## src/rtl/arith_mix_pkg.sv

```systemverilog
// arith_mix_pkg: shared types, default widths and the XOR-fold helper for arith_mix_pipe
package arith_mix_pkg;

    typedef enum logic {
        MIX_MUL     = 1'b0,
        MIX_MUL_NOT = 1'b1
    } mix_mode_e;

    localparam int DEF_IN_W  = 9;
    localparam int DEF_ACC_W = 24;
    localparam int DEF_OUT_W = 4;

    // Upper bounds for the generic fold; ACC_W <= 64 and OUT_W <= 16 are supported
    localparam int FOLD_ACC_MAX = 64;
    localparam int FOLD_OUT_MAX = 16;

    // Number of OUT_W slices once ACC_W is zero-extended to a multiple of OUT_W
    function automatic int fold_slices(input int acc_w, input int out_w);
        return (acc_w + out_w - 1) / out_w;
    endfunction

    // XOR of all out_w-bit slices of the low acc_w bits of v; missing top bits read as zero
    function automatic logic [FOLD_OUT_MAX-1:0] xor_fold(input logic [FOLD_ACC_MAX-1:0] v,
                                                         input int acc_w, input int out_w,
                                                         input int n_slices);
        logic [FOLD_OUT_MAX-1:0] r;
        r = '0;
        for (int s = 0; s < FOLD_ACC_MAX; s++)
            for (int b = 0; b < FOLD_OUT_MAX; b++)
                if (s < n_slices && b < out_w && s * out_w + b < acc_w)
                    r[b] = r[b] ^ v[s * out_w + b];
        return r;
    endfunction

endpackage

```

## src/rtl/arith_mix_pipe_stage.sv

```systemverilog
// arith_mix_stage: one lockstep pipeline register with valid, enable and flush
module arith_mix_stage #(
    parameter int W = 8
) (
    input  logic         clk,
    input  logic         rst,
    input  logic         flush,
    input  logic         en,
    input  logic         in_valid,
    input  logic [W-1:0] d,
    output logic         valid,
    output logic [W-1:0] q
);

    // Flush drops the item regardless of enable; payload is kept, only valid matters
    always_ff @(posedge clk or posedge rst) begin
        if (rst) begin
            valid <= 1'b0;
            q     <= '0;
        end else if (flush) begin
            valid <= 1'b0;
        end else if (en) begin
            valid <= in_valid;
            q     <= d;
        end
    end

endmodule

```

## src/rtl/arith_mix_pipe.sv

```systemverilog
// arith_mix_pipe: three-stage XOR/add/OR, multiply, subtract and fold pipeline with handshake
module arith_mix_pipe
    import arith_mix_pkg::*;
#(
    parameter int IN_W  = DEF_IN_W,
    parameter int ACC_W = DEF_ACC_W,
    parameter int OUT_W = DEF_OUT_W,
    parameter int CNT_W = 16
) (
    input  logic             clk,
    input  logic             rst,
    input  logic             flush,
    input  logic             in_valid,
    output logic             in_ready,
    input  logic [IN_W-1:0]  input_data,
    input  logic             in_mode,
    output logic             out_valid,
    input  logic             out_ready,
    output logic [OUT_W-1:0] output_data,
    output logic [CNT_W-1:0] out_count,
    output logic             busy
);

    localparam int W0     = IN_W - 3;
    localparam int FOLD_N = fold_slices(ACC_W, OUT_W);
    localparam int S1_W   = 1 + IN_W + W0;
    localparam int S2_W   = ACC_W + W0;

    logic            stall, en;
    logic [W0-1:0]   a, b, c, t0;
    logic            s1_v, s2_v;
    logic [S1_W-1:0] s1_q;
    logic [S2_W-1:0] s2_q;
    logic            s1_mode;
    logic [IN_W-1:0] s1_in;
    logic [W0-1:0]   s1_t0, s2_t0;
    logic [ACC_W-1:0] p_mul, p, s2_p, r;
    logic [OUT_W-1:0] fold;

    assign stall    = out_valid && !out_ready;
    assign en       = !stall;
    assign in_ready = !stall && !flush;
    assign busy     = s1_v || s2_v || out_valid;

    // S1: overlapping W0-bit windows combined by XOR, add and OR
    always_comb begin
        a  = input_data[IN_W-1 -: W0];
        b  = input_data[IN_W-2 -: W0];
        c  = input_data[IN_W-3 -: W0];
        t0 = ((a ^ b) + b) | c;
    end

    arith_mix_stage #(.W(S1_W)) u_s1 (
        .clk(clk), .rst(rst), .flush(flush), .en(en),
        .in_valid(in_valid && in_ready),
        .d({in_mode, input_data, t0}),
        .valid(s1_v), .q(s1_q)
    );

    assign {s1_mode, s1_in, s1_t0} = s1_q;

    // S2: multiply, optionally adding the complement of t0 for MIX_MUL_NOT
    always_comb begin
        p_mul = ACC_W'(s1_t0) * ACC_W'(s1_in);
        p     = (mix_mode_e'(s1_mode) == MIX_MUL_NOT) ? p_mul + ~ACC_W'(s1_t0) : p_mul;
    end

    arith_mix_stage #(.W(S2_W)) u_s2 (
        .clk(clk), .rst(rst), .flush(flush), .en(en),
        .in_valid(s1_v),
        .d({p, s1_t0}),
        .valid(s2_v), .q(s2_q)
    );

    assign {s2_p, s2_t0} = s2_q;

    // S3: subtract t0 and fold the accumulator down to the output width
    always_comb begin
        r    = s2_p - ACC_W'(s2_t0);
        fold = OUT_W'(xor_fold(FOLD_ACC_MAX'(r), ACC_W, OUT_W, FOLD_N));
    end

    arith_mix_stage #(.W(OUT_W)) u_s3 (
        .clk(clk), .rst(rst), .flush(flush), .en(en),
        .in_valid(s2_v),
        .d(fold),
        .valid(out_valid), .q(output_data)
    );

    // Count completed output handshakes, including one completing during a flush
    always_ff @(posedge clk or posedge rst) begin
        if (rst)
            out_count <= '0;
        else if (out_valid && out_ready)
            out_count <= out_count + 1'b1;
    end

endmodule
```

## config.mk

```make
export PLATFORM = asap7
export DESIGN_NAME = arith_mix_pipe
export DESIGN_NICKNAME = d
export VERILOG_FILES = /design/src/rtl/arith_mix_pkg.sv /design/src/rtl/arith_mix_pipe_stage.sv /design/src/rtl/arith_mix_pipe.sv
export SDC_FILE = /design/constraint.sdc
export NUM_CORES = 1
export LEC_CHECK = 0
export BUFFER_PORTS_ARGS = -buffer_cell BUFx4_ASAP7_75t_R
export CORE_MARGIN = 1
export CORE_UTILIZATION = 45
export CORNER = BC
export DETAILED_ROUTE_END_ITERATION = 16
export PLACE_DENSITY = 0.74
export SYNTH_ARGS = -nofsm -noshare
export SYNTH_HDL_FRONTEND = slang
export SYNTH_SLANG_ARGS = --single-unit
```

## constraint.sdc

```tcl
# times in ps, capacitances in fF
create_clock -name clk -period 700 [get_ports clk]
set_input_delay 70 -clock clk [delete_from_list [all_inputs] [get_ports clk]]
set_output_delay 70 -clock clk [all_outputs]
set_load 5 [all_outputs]
```

==> results of run 1 <==
## metal layers
metal	global-route usage	up-vias
M2	0.1618	2918
M5	0.01537	0
M6	0	0
M4	0.01992	33
M7	0	-
M3	0.1529	277
M1	-	1955
## Yosys cell counts, drive strengths merged, types with 2 or more instances
library cell	instances	share of area
INV	96	0.053
FA	31	0.080
BUF	36	0.034
DFFASRHQN	61	0.29
OA31	2	0.0055
XOR2	9	0.018
AOI22	4	0.0074
AND5	2	0.0029
OR3	22	0.024
MAJ	17	0.028
OAI21	6	0.0088
XNOR2	70	0.14
AO221	3	0.0055
OA221	2	0.0059
OA21	33	0.042
NOR2	69	0.076
AND4	12	0.015
AO21	21	0.023
AND2	19	0.021
OA211	10	0.015
OR5	4	0.0059
OA22	3	0.0055
OR2	6	0.0066
OR4	5	0.0064
NAND2	21	0.023
AOI21	12	0.018
AO32	3	0.0044
AND3	17	0.019
## path summary, 6_finish.rpt
path | from | end | slack, ps | depth (start not counted)
max | u_s1.q[12] | u_s2.q[20] | 90 | 15
min in group asynchronous | rst | u_s3.q[0] | 70 | 2
max in group asynchronous | rst | u_s1.q[8] | 585 | 2
max reg2reg | u_s1.q[12] | u_s2.q[20] | 90 | 15
min | out_count[15] | out_count[15] | 40 | 1
min reg2reg | out_count[15] | out_count[15] | 40 | 1
## stage by stage
step	hold WS [ps]	cells	setup WS (ps)	cell area (um^2)
6_report	39.55	779	90.45	87.70
5_1_grt	39.13	779	69.71	87.70
4_1_cts	39.95	779	93.69	87.70
3_5_place_dp	39.69	763	96.62	86.12
3_3_place_gp	39.30	763	114.7	86.12
2_1_floorplan	38.27	662	185.9	81.91
## flip-flops by register name, summed over array words and instances (netlist names)
name	count
u_s2.q	22
out_count	16
u_s3.q	4
u_s1.valid	1
u_s2.valid	1
u_s1.q	16
u_s3.valid	1
## layout make-up
cell class / count / area [um^2]
clock buffer: 11 / 1.166
tie: 61 / 2.668
clock inverter: 5 / 0.4082
tap: 96 / 2.799
fill: 861 / 83.76
timing repair buffer: 41 / 4.126
multi-input combinational: 408 / 49.19
inverter: 96 / 4.214
sequential: 61 / 23.12
## report_power, final
group | internal (mW) | leakage [nW] | switching, mW
combinational | 0.675 | 43.2 | 0.478
sequential | 0.173 | 7.33 | 0.0483
clock | 0.0430 | 1.17 | 0.0528
## cell families (layout without fill, tap and decap cells)
| group | count (synthesis) | in the layout | share of synthesized area |
|---|---|---|---|
| compound gates | 103 | 103 | 0.1495 |
| xor+xnor | 79 | 79 | 0.1604 |
| fa+ha+maj | 48 | 48 | 0.1079 |
| buf+inv | 132 | 153 | 0.08735 |
| flops | 61 | 61 | 0.2917 |
| other cells | 1 | 61 | 0.0005517 |
| simple gates | 178 | 178 | 0.2026 |
==> flow_summary.json, run 1 <==
{
  "outcome": "completed",
  "syn-mean-instance-area_um2": 0.1317,
  "synthesized_netlist_cell_count": 602,
  "clock_path_buffers": 2,
  "drtAntennaViolNets": 0,
  "die_area_um2": 233.3,
  "critical_path.cell_chain": "NOR2x1, FAx1, INVx1, FAx1, INVx1, FAx1, OA221x2, OAI22x1, AO21x1, AND5x1, AO221x1, AND3x1, OA211x2, XNOR2x1, AO21x2",
  "layout-area-overhead-vs-synth_pct": 10.61,
  "pwr_density_cell_nw_per_um2": 16770,
  "m3_wirelength_um": 696,
  "transition_time_at_the_pin_with_the_least_slew_margin_ps": 205.8,
  "worstPathMaxFanout": 13,
  "tritoncts": "built",
  "synth-warning-count": 1,
  "setup-tns-final_ps": 0,
  "maximum_vdd_drop_uv": 4941,
  "slew_headroom": 0.3568,
  "drt_pre_antenna_iters": 4,
  "clock_tree.root_cell": "BUFx4",
  "cp_data_required_time_ps": 734,
  "grt_start_max_net_pins": 62,
  "design_power_total_mw": 1.471,
  "cpPeakStageDelay_ps": 102,
  "avgViaCountPerCell": 6.653,
  "tritoncts_num_sinks": 61,
  "core-area_um2": 171.5,
  "critPathSlowestCell": "FAx1",
  "place_hpwl_um": 1025,
  "drive_above_1_share": 0.3324,
  "latest_clock_arrival_within_the_worst_skew_pair_ps": 47,
  "setup_violators_final": 0,
  "final_clock_period_utilization_by_the_worst_path": 0.8708,
  "antenna_cells_inserted": 0,
  "syn-cell-area_um2": 79.29,
  "timing.critical_path.mode_cell": "FAx1",
  "ys.flop_type": "DFFASRHQNx1",
  "yosysUniqueCellTypes": 38,
  "mostFrequentLayoutCell": "INVx1",
  "max_freq_ghz": 1.641,
  "clkTransAtPathRegs_ps": 17,
  "crit_arrival_ps": 644,
  "critPathCaptureType": "flip-flop",
  "drv_slew": 0,
  "path_class": "reg2reg",
  "async_flop_share": 1.000,
  "floorplan.die.width_um": 15.27,
  "finalWeightedCongestion": 0.5552,
  "wl_m4_um": 110,
  "port-buffer-count": 37,
  "crit_path_start_kind": "flip-flop",
  "layout.nets": 724,
  "synth-seq-area-share": 0.2917,
  "routed_wl_per_cell_um": 1.691,
  "number_of_global_route_vias_before_repair": 4842,
  "num_vias": 5183,
  "worstHoldPathType": "reg2reg",
  "postCtsResizedCells": 0,
  "count_of_routing_violations_after_the_opening_detailed_route_iteration": 139,
  "postSynthRegisterBits": 61,
  "leakage_nw": 51.75,
  "cts_setup_buffers": 0,
  "fin_worst_skew_ps": 2.429,
  "critical_path.n_buffers_inverters": 2,
  "layout.cells.most_common_list": "95 x INVx1, 69 x NOR2x1, 67 x XNOR2x2, 61 x DFFASRHQNx1, 61 x TIEHIx1",
  "cap_violations": 0,
  "finalHoldViolCount": 0,
  "finalCoreUtilization": 0.5115,
  "path_delay_family": "adder cells",
  "grt_overflow": 0,
  "cts_buffers": 9,
  "design.portCount": 38,
  "timing.final.crit_period_ps": 609.5,
  "post_cts_hold_buffer_count": 0,
  "route.detailed.drc": 0,
  "start_util": 0.4624,
  "routed.top_layer": "M5",
  "grt_pass1_wl_um": 2208,
  "routed_wl_um": 1317,
  "cts_htree_levels": 3,
  "track_usage": 0.07213,
  "route.layer.m2.wl_um": 483,
  "setup_repair_after_global_routing_missed_its_margin": "no",
  "core.rowCount": 48,
  "die_h_um": 15.27
}
No activity file was read; power rests on OpenSTA's default activity.
==> run 2, diff against run 1 <==
==> constraint.sdc (replaced) <==
# times in ps, capacitances in fF
create_clock -name clk -period 781 [get_ports clk]
set_input_delay 78.1 -clock clk [delete_from_list [all_inputs] [get_ports clk]]
set_output_delay 78.1 -clock clk [all_outputs]
set_load 5 [all_outputs]
==> run 2 against run 1 <==
Final area increased by 0.13%. Clock skew is 0.64 ps higher. Maximum frequency down 2.7%. Clock-buffer cell count is the same. Critical endpoint unchanged. Largest cell class unchanged. Sequential cell count is the same. Global-route usage is 0.093 points higher. Setup slack better by 64 ps. Wire length up 0.15%. Worst hold slack better by 0.11 ps. Non-clock buffer count decreased by 2.
==> flow_summary.json, run 2 (synthesized netlist as in run 1, its figures left out) <==
{
  "outcome": "completed",
  "power.switching_mw": 0.5208,
  "layout.cells.most_common_list": "95 x INVx1, 69 x NOR2x1, 67 x XNOR2x2, 61 x DFFASRHQNx1, 61 x TIEHIx1",
  "place.detailed.instances": 761,
  "max_ffs_per_register": 22,
  "grt_overflow": 0,
  "path_class": "reg2reg",
  "cts_setup_buffers": 0,
  "clock_path_buffers": 2,
  "route.detailed.drc": 0,
  "cp_data_required_time_ps": 815,
  "fillers": 870,
  "design_power_total_mw": 1.330,
  "clock_tree.root_cell": "BUFx4",
  "number_of_global_route_vias_before_repair": 4878,
  "fin_worst_skew_ps": 3.071,
  "critical_path.cell_chain": "NOR2x1, FAx1, INVx1, FAx1, INVx1, FAx1, OA221x2, OAI22x1, AO21x1, AND5x1, AO221x1, AND3x1, OA211x2, XNOR2x1, AO21x2",
  "finalWorstSetupSlack_ps": 154.5,
  "slew_headroom": 0.3216,
  "maximum_vdd_drop_uv": 4648,
  "core.rowCount": 48,
  "area_occupied_by_multi_input_gates_um2": 49.19,
  "share_comb_of_total_power": 0.774,
  "clkTransAtPathRegs_ps": 17,
  "path_delay_family": "adder cells",
  "layout.nets": 722,
  "regMostFlops": "u_s2.q",
  "count_of_routing_violations_after_the_opening_detailed_route_iteration": 202,
  "worstPathMaxFanout": 16,
  "top_regs": "u_s2.q x22, out_count x16, u_s1.q x16",
  "drive_above_1_share": 0.3304,
  "power.sequential.fraction": 0.151,
  "grt_start_max_net_pins": 62,
  "critPathSlowestCell": "FAx1",
  "mostFrequentLayoutCell": "INVx1",
  "netSwitchingFraction": 0.3914,
  "post_cts_hold_buffer_count": 0,
  "grt_pass1_wl_um": 2231,
  "internal_power_mw": 0.8096,
  "critical_path.n_buffers_inverters": 2,
  "tritoncts_num_sinks": 61,
  "top_usage_layer": "M2",
  "crit_arrival_ps": 661,
  "avgViaCountPerCell": 6.695,
  "clkPwrFrac": 0.075,
  "timing.final.crit_period_ps": 626.5,
  "transition_time_at_the_pin_with_the_least_slew_margin_ps": 217.1,
  "postCtsResizedCells": 0,
  "design.portCount": 38,
  "drtAntennaViolNets": 0,
  "grt.m2_usage": 0.1622,
  "layout.area.seq_um2": 23.12,
  "start_util": 0.4624,
  "use_m3": 0.1545,
  "num_vias": 5202,
  "post_place_setup_slack_ps": 162.5,
  "cpPeakStageDelay_ps": 102,
  "drt_pre_antenna_iters": 3,
  "finalWeightedCongestion": 0.5570,
  "routed_wl_um": 1319,
  "leakage_nw": 51.95,
  "setup_violators_final": 0,
  "critPathCaptureType": "flip-flop",
  "cap_violations": 0,
  "cts_htree_levels": 3,
  "latest_clock_arrival_within_the_worst_skew_pair_ps": 48,
  "port-buffer-count": 37,
  "worstHoldPathType": "reg2reg",
  "drv_slew": 0,
  "place_hpwl_um": 1027,
  "die_h_um": 15.27,
  "floorplan.die.width_um": 15.27,
  "finalHoldViolCount": 0,
  "max_freq_ghz": 1.596,
  "routed_wl_per_cell_um": 1.698,
  "final_clock_period_utilization_by_the_worst_path": 0.8021,
  "tritoncts": "built",
  "core-area_um2": 171.5,
  "crit_path_start_kind": "flip-flop",
  "final-instance-count-excl-fill": 777,
  "track_usage": 0.07307,
  "layout-area-overhead-vs-synth_pct": 10.76,
  "pwr_density_cell_nw_per_um2": 15150,
  "timing.critical_path.mode_cell": "FAx1",
  "global_route.usage.m4": 0.01786,
  "cts_buffers": 9,
  "setup_repair_after_global_routing_missed_its_margin": "no",
  "die_area_um2": 233.3,
  "setup-tns-final_ps": 0,
  "antenna_cells_inserted": 0
}
[run 2: changes by cell type in the layout (fill, tap and decap cells not counted)]
| cell | before | now |
|---|---|---|
| INVx5 | 1 | 3 |
| BUFx12 | 0 | 2 |
| BUFx2 | 1 | 0 |
| BUFx3 | 4 | 2 |
| INVx4 | 1 | 2 |
| BUFx8 | 1 | 0 |
| INVx3 | 3 | 0 |
[run 2: worst paths after layout]
kind | start | to | slack (ps) | cells after the start
setup / recovery | u_s1.q[5] | u_s2.q[20] | 155 | 15
hold / removal | out_count[15] | out_count[15] | 40 | 1
setup reg to reg | u_s1.q[5] | u_s2.q[20] | 155 | 15
hold reg to reg | out_count[15] | out_count[15] | 40 | 1
max in group asynchronous | rst | u_s1.q[4] | 654 | 2
min in group asynchronous | rst | u_s3.q[0] | 75 | 2
[run 2: stage by stage]
step	hold slack (ps)	util	cell area, um^2
2_1_floorplan	38.27	-	81.91
3_3_place_gp	39.24	0.5013	85.95
3_5_place_dp	39.62	0.5013	85.95
4_1_cts	39.86	0.5122	87.82
5_1_grt	40.63	0.5122	87.82
6_report	39.66	0.5122	87.82
[run 2: power groups by stage]
stage | combinational, mW | clock (mW) | sequential, mW
2_1_floorplan | 0.981 | 0 | 0.188
3_3_place_gp | 1.02 | 0 | 0.203
3_5_place_dp | 1.03 | 0 | 0.204
4_1_cts | 1.03 | 0.100 | 0.201
5_1_grt | 1.07 | 0.105 | 0.204
6_report | 1.03 | 0.0992 | 0.201
[run 2: cell type report]
| class | count | share of cell area |
|---|---|---|
| Inverter | 96 | 0.04798 |
| Multi-Input combinational cell | 408 | 0.5602 |
| Tap cell | 96 | 0.03188 |
| Clock buffer | 11 | 0.01577 |
| Tie cell | 61 | 0.03038 |
| Clock inverter | 5 | 0.005479 |
| Timing Repair Buffer | 39 | 0.04499 |
| Sequential cell | 61 | 0.2633 |
[run 2: layer usage]
layer | routed length, um | share of wire
M7 | 0 | 0
M6 | 0 | 0
M5 | 31 | 0.024
M4 | 104 | 0.079
M3 | 701 | 0.53
M2 | 481 | 0.36
==> run 3, diff against run 2 <==
--- a/config.mk
+++ b/config.mk
@@ -10,7 +10,7 @@
 export CORE_UTILIZATION = 45
 export CORNER = BC
 export DETAILED_ROUTE_END_ITERATION = 16
-export PLACE_DENSITY = 0.74
+export PLACE_DENSITY = 0.76
 export SYNTH_ARGS = -nofsm -noshare
 export SYNTH_HDL_FRONTEND = slang
 export SYNTH_SLANG_ARGS = --single-unit
==> constraint.sdc (replaced) <==
# times in ps, capacitances in fF
create_clock -name clk -period 575 [get_ports clk]
set_input_delay 57.5 -clock clk [delete_from_list [all_inputs] [get_ports clk]]
set_output_delay 57.5 -clock clk [all_outputs]
set_load 5 [all_outputs]
==> run 3 against run 2 <==
Worst hold slack worse by 12 ps. Final area is 1.4% higher. First-iteration DRC count shrank 30%. Critical endpoint unchanged. Setup slack got worse by 120 ps. Clock skew rose by 0.13 ps. Total power up 38%. Global-route usage about the same. Sequential cell count stayed put. Utilization grew 0.74 points. Critical path depth increased by 1. Wire length increased by 1.4%. Clock-buffer cell count unchanged. Largest power group unchanged.
==> flow_summary.json, run 3 (synthesized netlist as in run 1, its figures left out) <==
{
  "outcome": "completed",
  "max_ffs_per_register": 22,
  "finalHoldViolCount": 0,
  "cts_htree_levels": 3,
  "routed_wl_per_cell_um": 1.696,
  "post_place_setup_slack_ps": 18.15,
  "timing.reg2reg.setup_slack_ps": 38,
  "setup_violators_final": 0,
  "worstHoldPathType": "in2reg",
  "cp_data_required_time_ps": 610,
  "timing.final.crit_period_ps": 537.4,
  "latest_clock_arrival_within_the_worst_skew_pair_ps": 48,
  "drv_slew": 0,
  "post_cts_hold_buffer_count": 0,
  "route.detailed.drc": 0,
  "crit_arrival_ps": 572,
  "track_usage": 0.07349,
  "setup_repair_after_global_routing_missed_its_margin": "no",
  "max_freq_ghz": 1.861,
  "ff2ff_path_depth": 16,
  "critPathCapture": "u_s2.q[20]",
  "port-buffer-count": 37,
  "clkTransAtPathRegs_ps": 17,
  "number_of_global_route_vias_before_repair": 4805,
  "layout.cells.most_common_list": "95 x INVx1, 69 x NOR2x1, 67 x XNOR2x2, 61 x DFFASRHQNx1, 61 x TIEHIx1",
  "critPathCaptureType": "flip-flop",
  "slew_headroom": 0.3768,
  "drt_pre_antenna_iters": 4,
  "path_class": "reg2reg",
  "netSwitchingFraction": 0.3934,
  "timing.rr.end": "u_s2.q[20]",
  "grt_start_max_net_pins": 62,
  "final_clock_period_utilization_by_the_worst_path": 0.9346,
  "crit_path_start_kind": "flip-flop",
  "power.sequential.fraction": 0.143,
  "design.portCount": 38,
  "drtAntennaViolNets": 0,
  "worstPathMaxFanout": 13,
  "num_vias": 5145,
  "start_util": 0.4624,
  "top_regs": "u_s2.q x22, out_count x16, u_s1.q x16",
  "clock_tree.root_cell": "BUFx4",
  "grt_overflow": 0,
  "antenna_cells_inserted": 0,
  "transition_time_at_the_pin_with_the_least_slew_margin_ps": 199.4,
  "fin_worst_skew_ps": 3.198,
  "regMostFlops": "u_s2.q",
  "dpl-instance-area_um2": 86.74,
  "clkPwrFrac": 0.074,
  "maximum_vdd_drop_uv": 6116,
  "mostFrequentLayoutCell": "INVx1",
  "die_area_um2": 233.3,
  "share_comb_of_total_power": 0.782,
  "finalWorstSetupSlack_ps": 37.63,
  "count_of_routing_violations_after_the_opening_detailed_route_iteration": 141,
  "layout-area-overhead-vs-synth_pct": 12.36,
  "grt_pass1_wl_um": 2223,
  "finalWeightedCongestion": 0.5591,
  "cts_buffers": 9,
  "timing.rr.start": "u_s1.q[12]",
  "crit_path_start": "u_s1.q[12]",
  "power.switching_mw": 0.7229,
  "drive_above_1_share": 0.3420,
  "cap_violations": 0,
  "tritoncts_num_sinks": 61,
  "floorplan.die.width_um": 15.27,
  "setup-tns-final_ps": 0,
  "routed_wl_um": 1338,
  "internal_power_mw": 1.115,
  "pwr_density_cell_nw_per_um2": 20630,
  "layout.nets": 734,
  "stdcell_area_um2": 89.08,
  "tritoncts": "built",
  "clock_path_buffers": 2,
  "leakage_nw": 52.75,
  "place_hpwl_um": 1051,
  "postCtsResizedCells": 0,
  "die_h_um": 15.27,
  "avgViaCountPerCell": 6.521,
  "core-area_um2": 171.5,
  "core.rowCount": 48
}
## run 3: cell count changes in the layout (fill, tap and decap cells not counted), sizes merged
cell,previous run,this run
INV,101,100
CKINVDC,0,1
BUF,50,62
## run 3: routing by layer
layer,GRT usage,routed length (um),up-vias
M7,0,0,-
M6,0,0,0
M5,0.01787,25,0
M4,0.02095,119,33
M3,0.1530,714,273
M2,0.1655,479,2863
M1,-,-,1976
## run 3: critical path, cell delays in order, from the launching register on
cell and delay, ps:
DFFASRHQNx1 46, NOR2x1 17, FAx1 66, INVx1 16
FAx1 76, INVx1 13, FAx1 71, BUFx3 23
OA221x2 28, OAI22x1 17, AO21x1 15, AND5x1 30
AO221x1 24, AND3x1 22, OA211x2 26, XNOR2x1 17
AO21x2 16
## run 3: per-stage QoR
step                power, mW    util  hold WS, ps  std cells
finish                  1.837  0.5196        27.86        789
global route            1.904  0.5196        24.94        789
CTS                     1.825  0.5180        26.58        786
detailed placement      1.689  0.5059        40.19        770
global placement        1.670  0.5059        39.20        770
floorplan               1.588       -        38.27        662
## run 3: area by class of cell
class / instances / area (um^2)
inverter: 96 / 4.214
timing repair buffer: 51 / 5.001
sequential: 61 / 23.12
clock buffer: 11 / 1.385
fill: 828 / 82.38
tie: 61 / 2.668
tap: 96 / 2.799
multi-input combinational: 408 / 49.19
clock inverter: 5 / 0.6998
## run 3: worst min-delay path by stage
stage             startpoint             to  slack (ps)  cells past startpoint
2_1_floorplan  out_count[15]  out_count[15]          38                      1
3_3_place_gp   out_count[15]  out_count[15]          39                      1
3_5_place_dp   out_count[15]  out_count[15]          40                      1
4_1_cts        input_data[2]      u_s1.q[8]          27                      2
5_1_grt        input_data[2]      u_s1.q[8]          25                      2
6_report       input_data[2]      u_s1.q[8]          28                      2
## run 3: power groups by stage
| stage | registers, mW | clock network, mW | logic (mW) |
|---|---|---|---|
| floorplan | 0.256 | 0 | 1.33 |
| global placement | 0.266 | 0 | 1.40 |
| detailed placement | 0.267 | 0 | 1.42 |
| CTS | 0.263 | 0.138 | 1.42 |
| global route | 0.266 | 0.144 | 1.49 |
| finish | 0.263 | 0.137 | 1.44 |
## run 3: timing repair
item	in CTS	in global routing
setup buffers	0	3
hold endpoints to repair	0	0
endpoints found under the setup margin	0	2
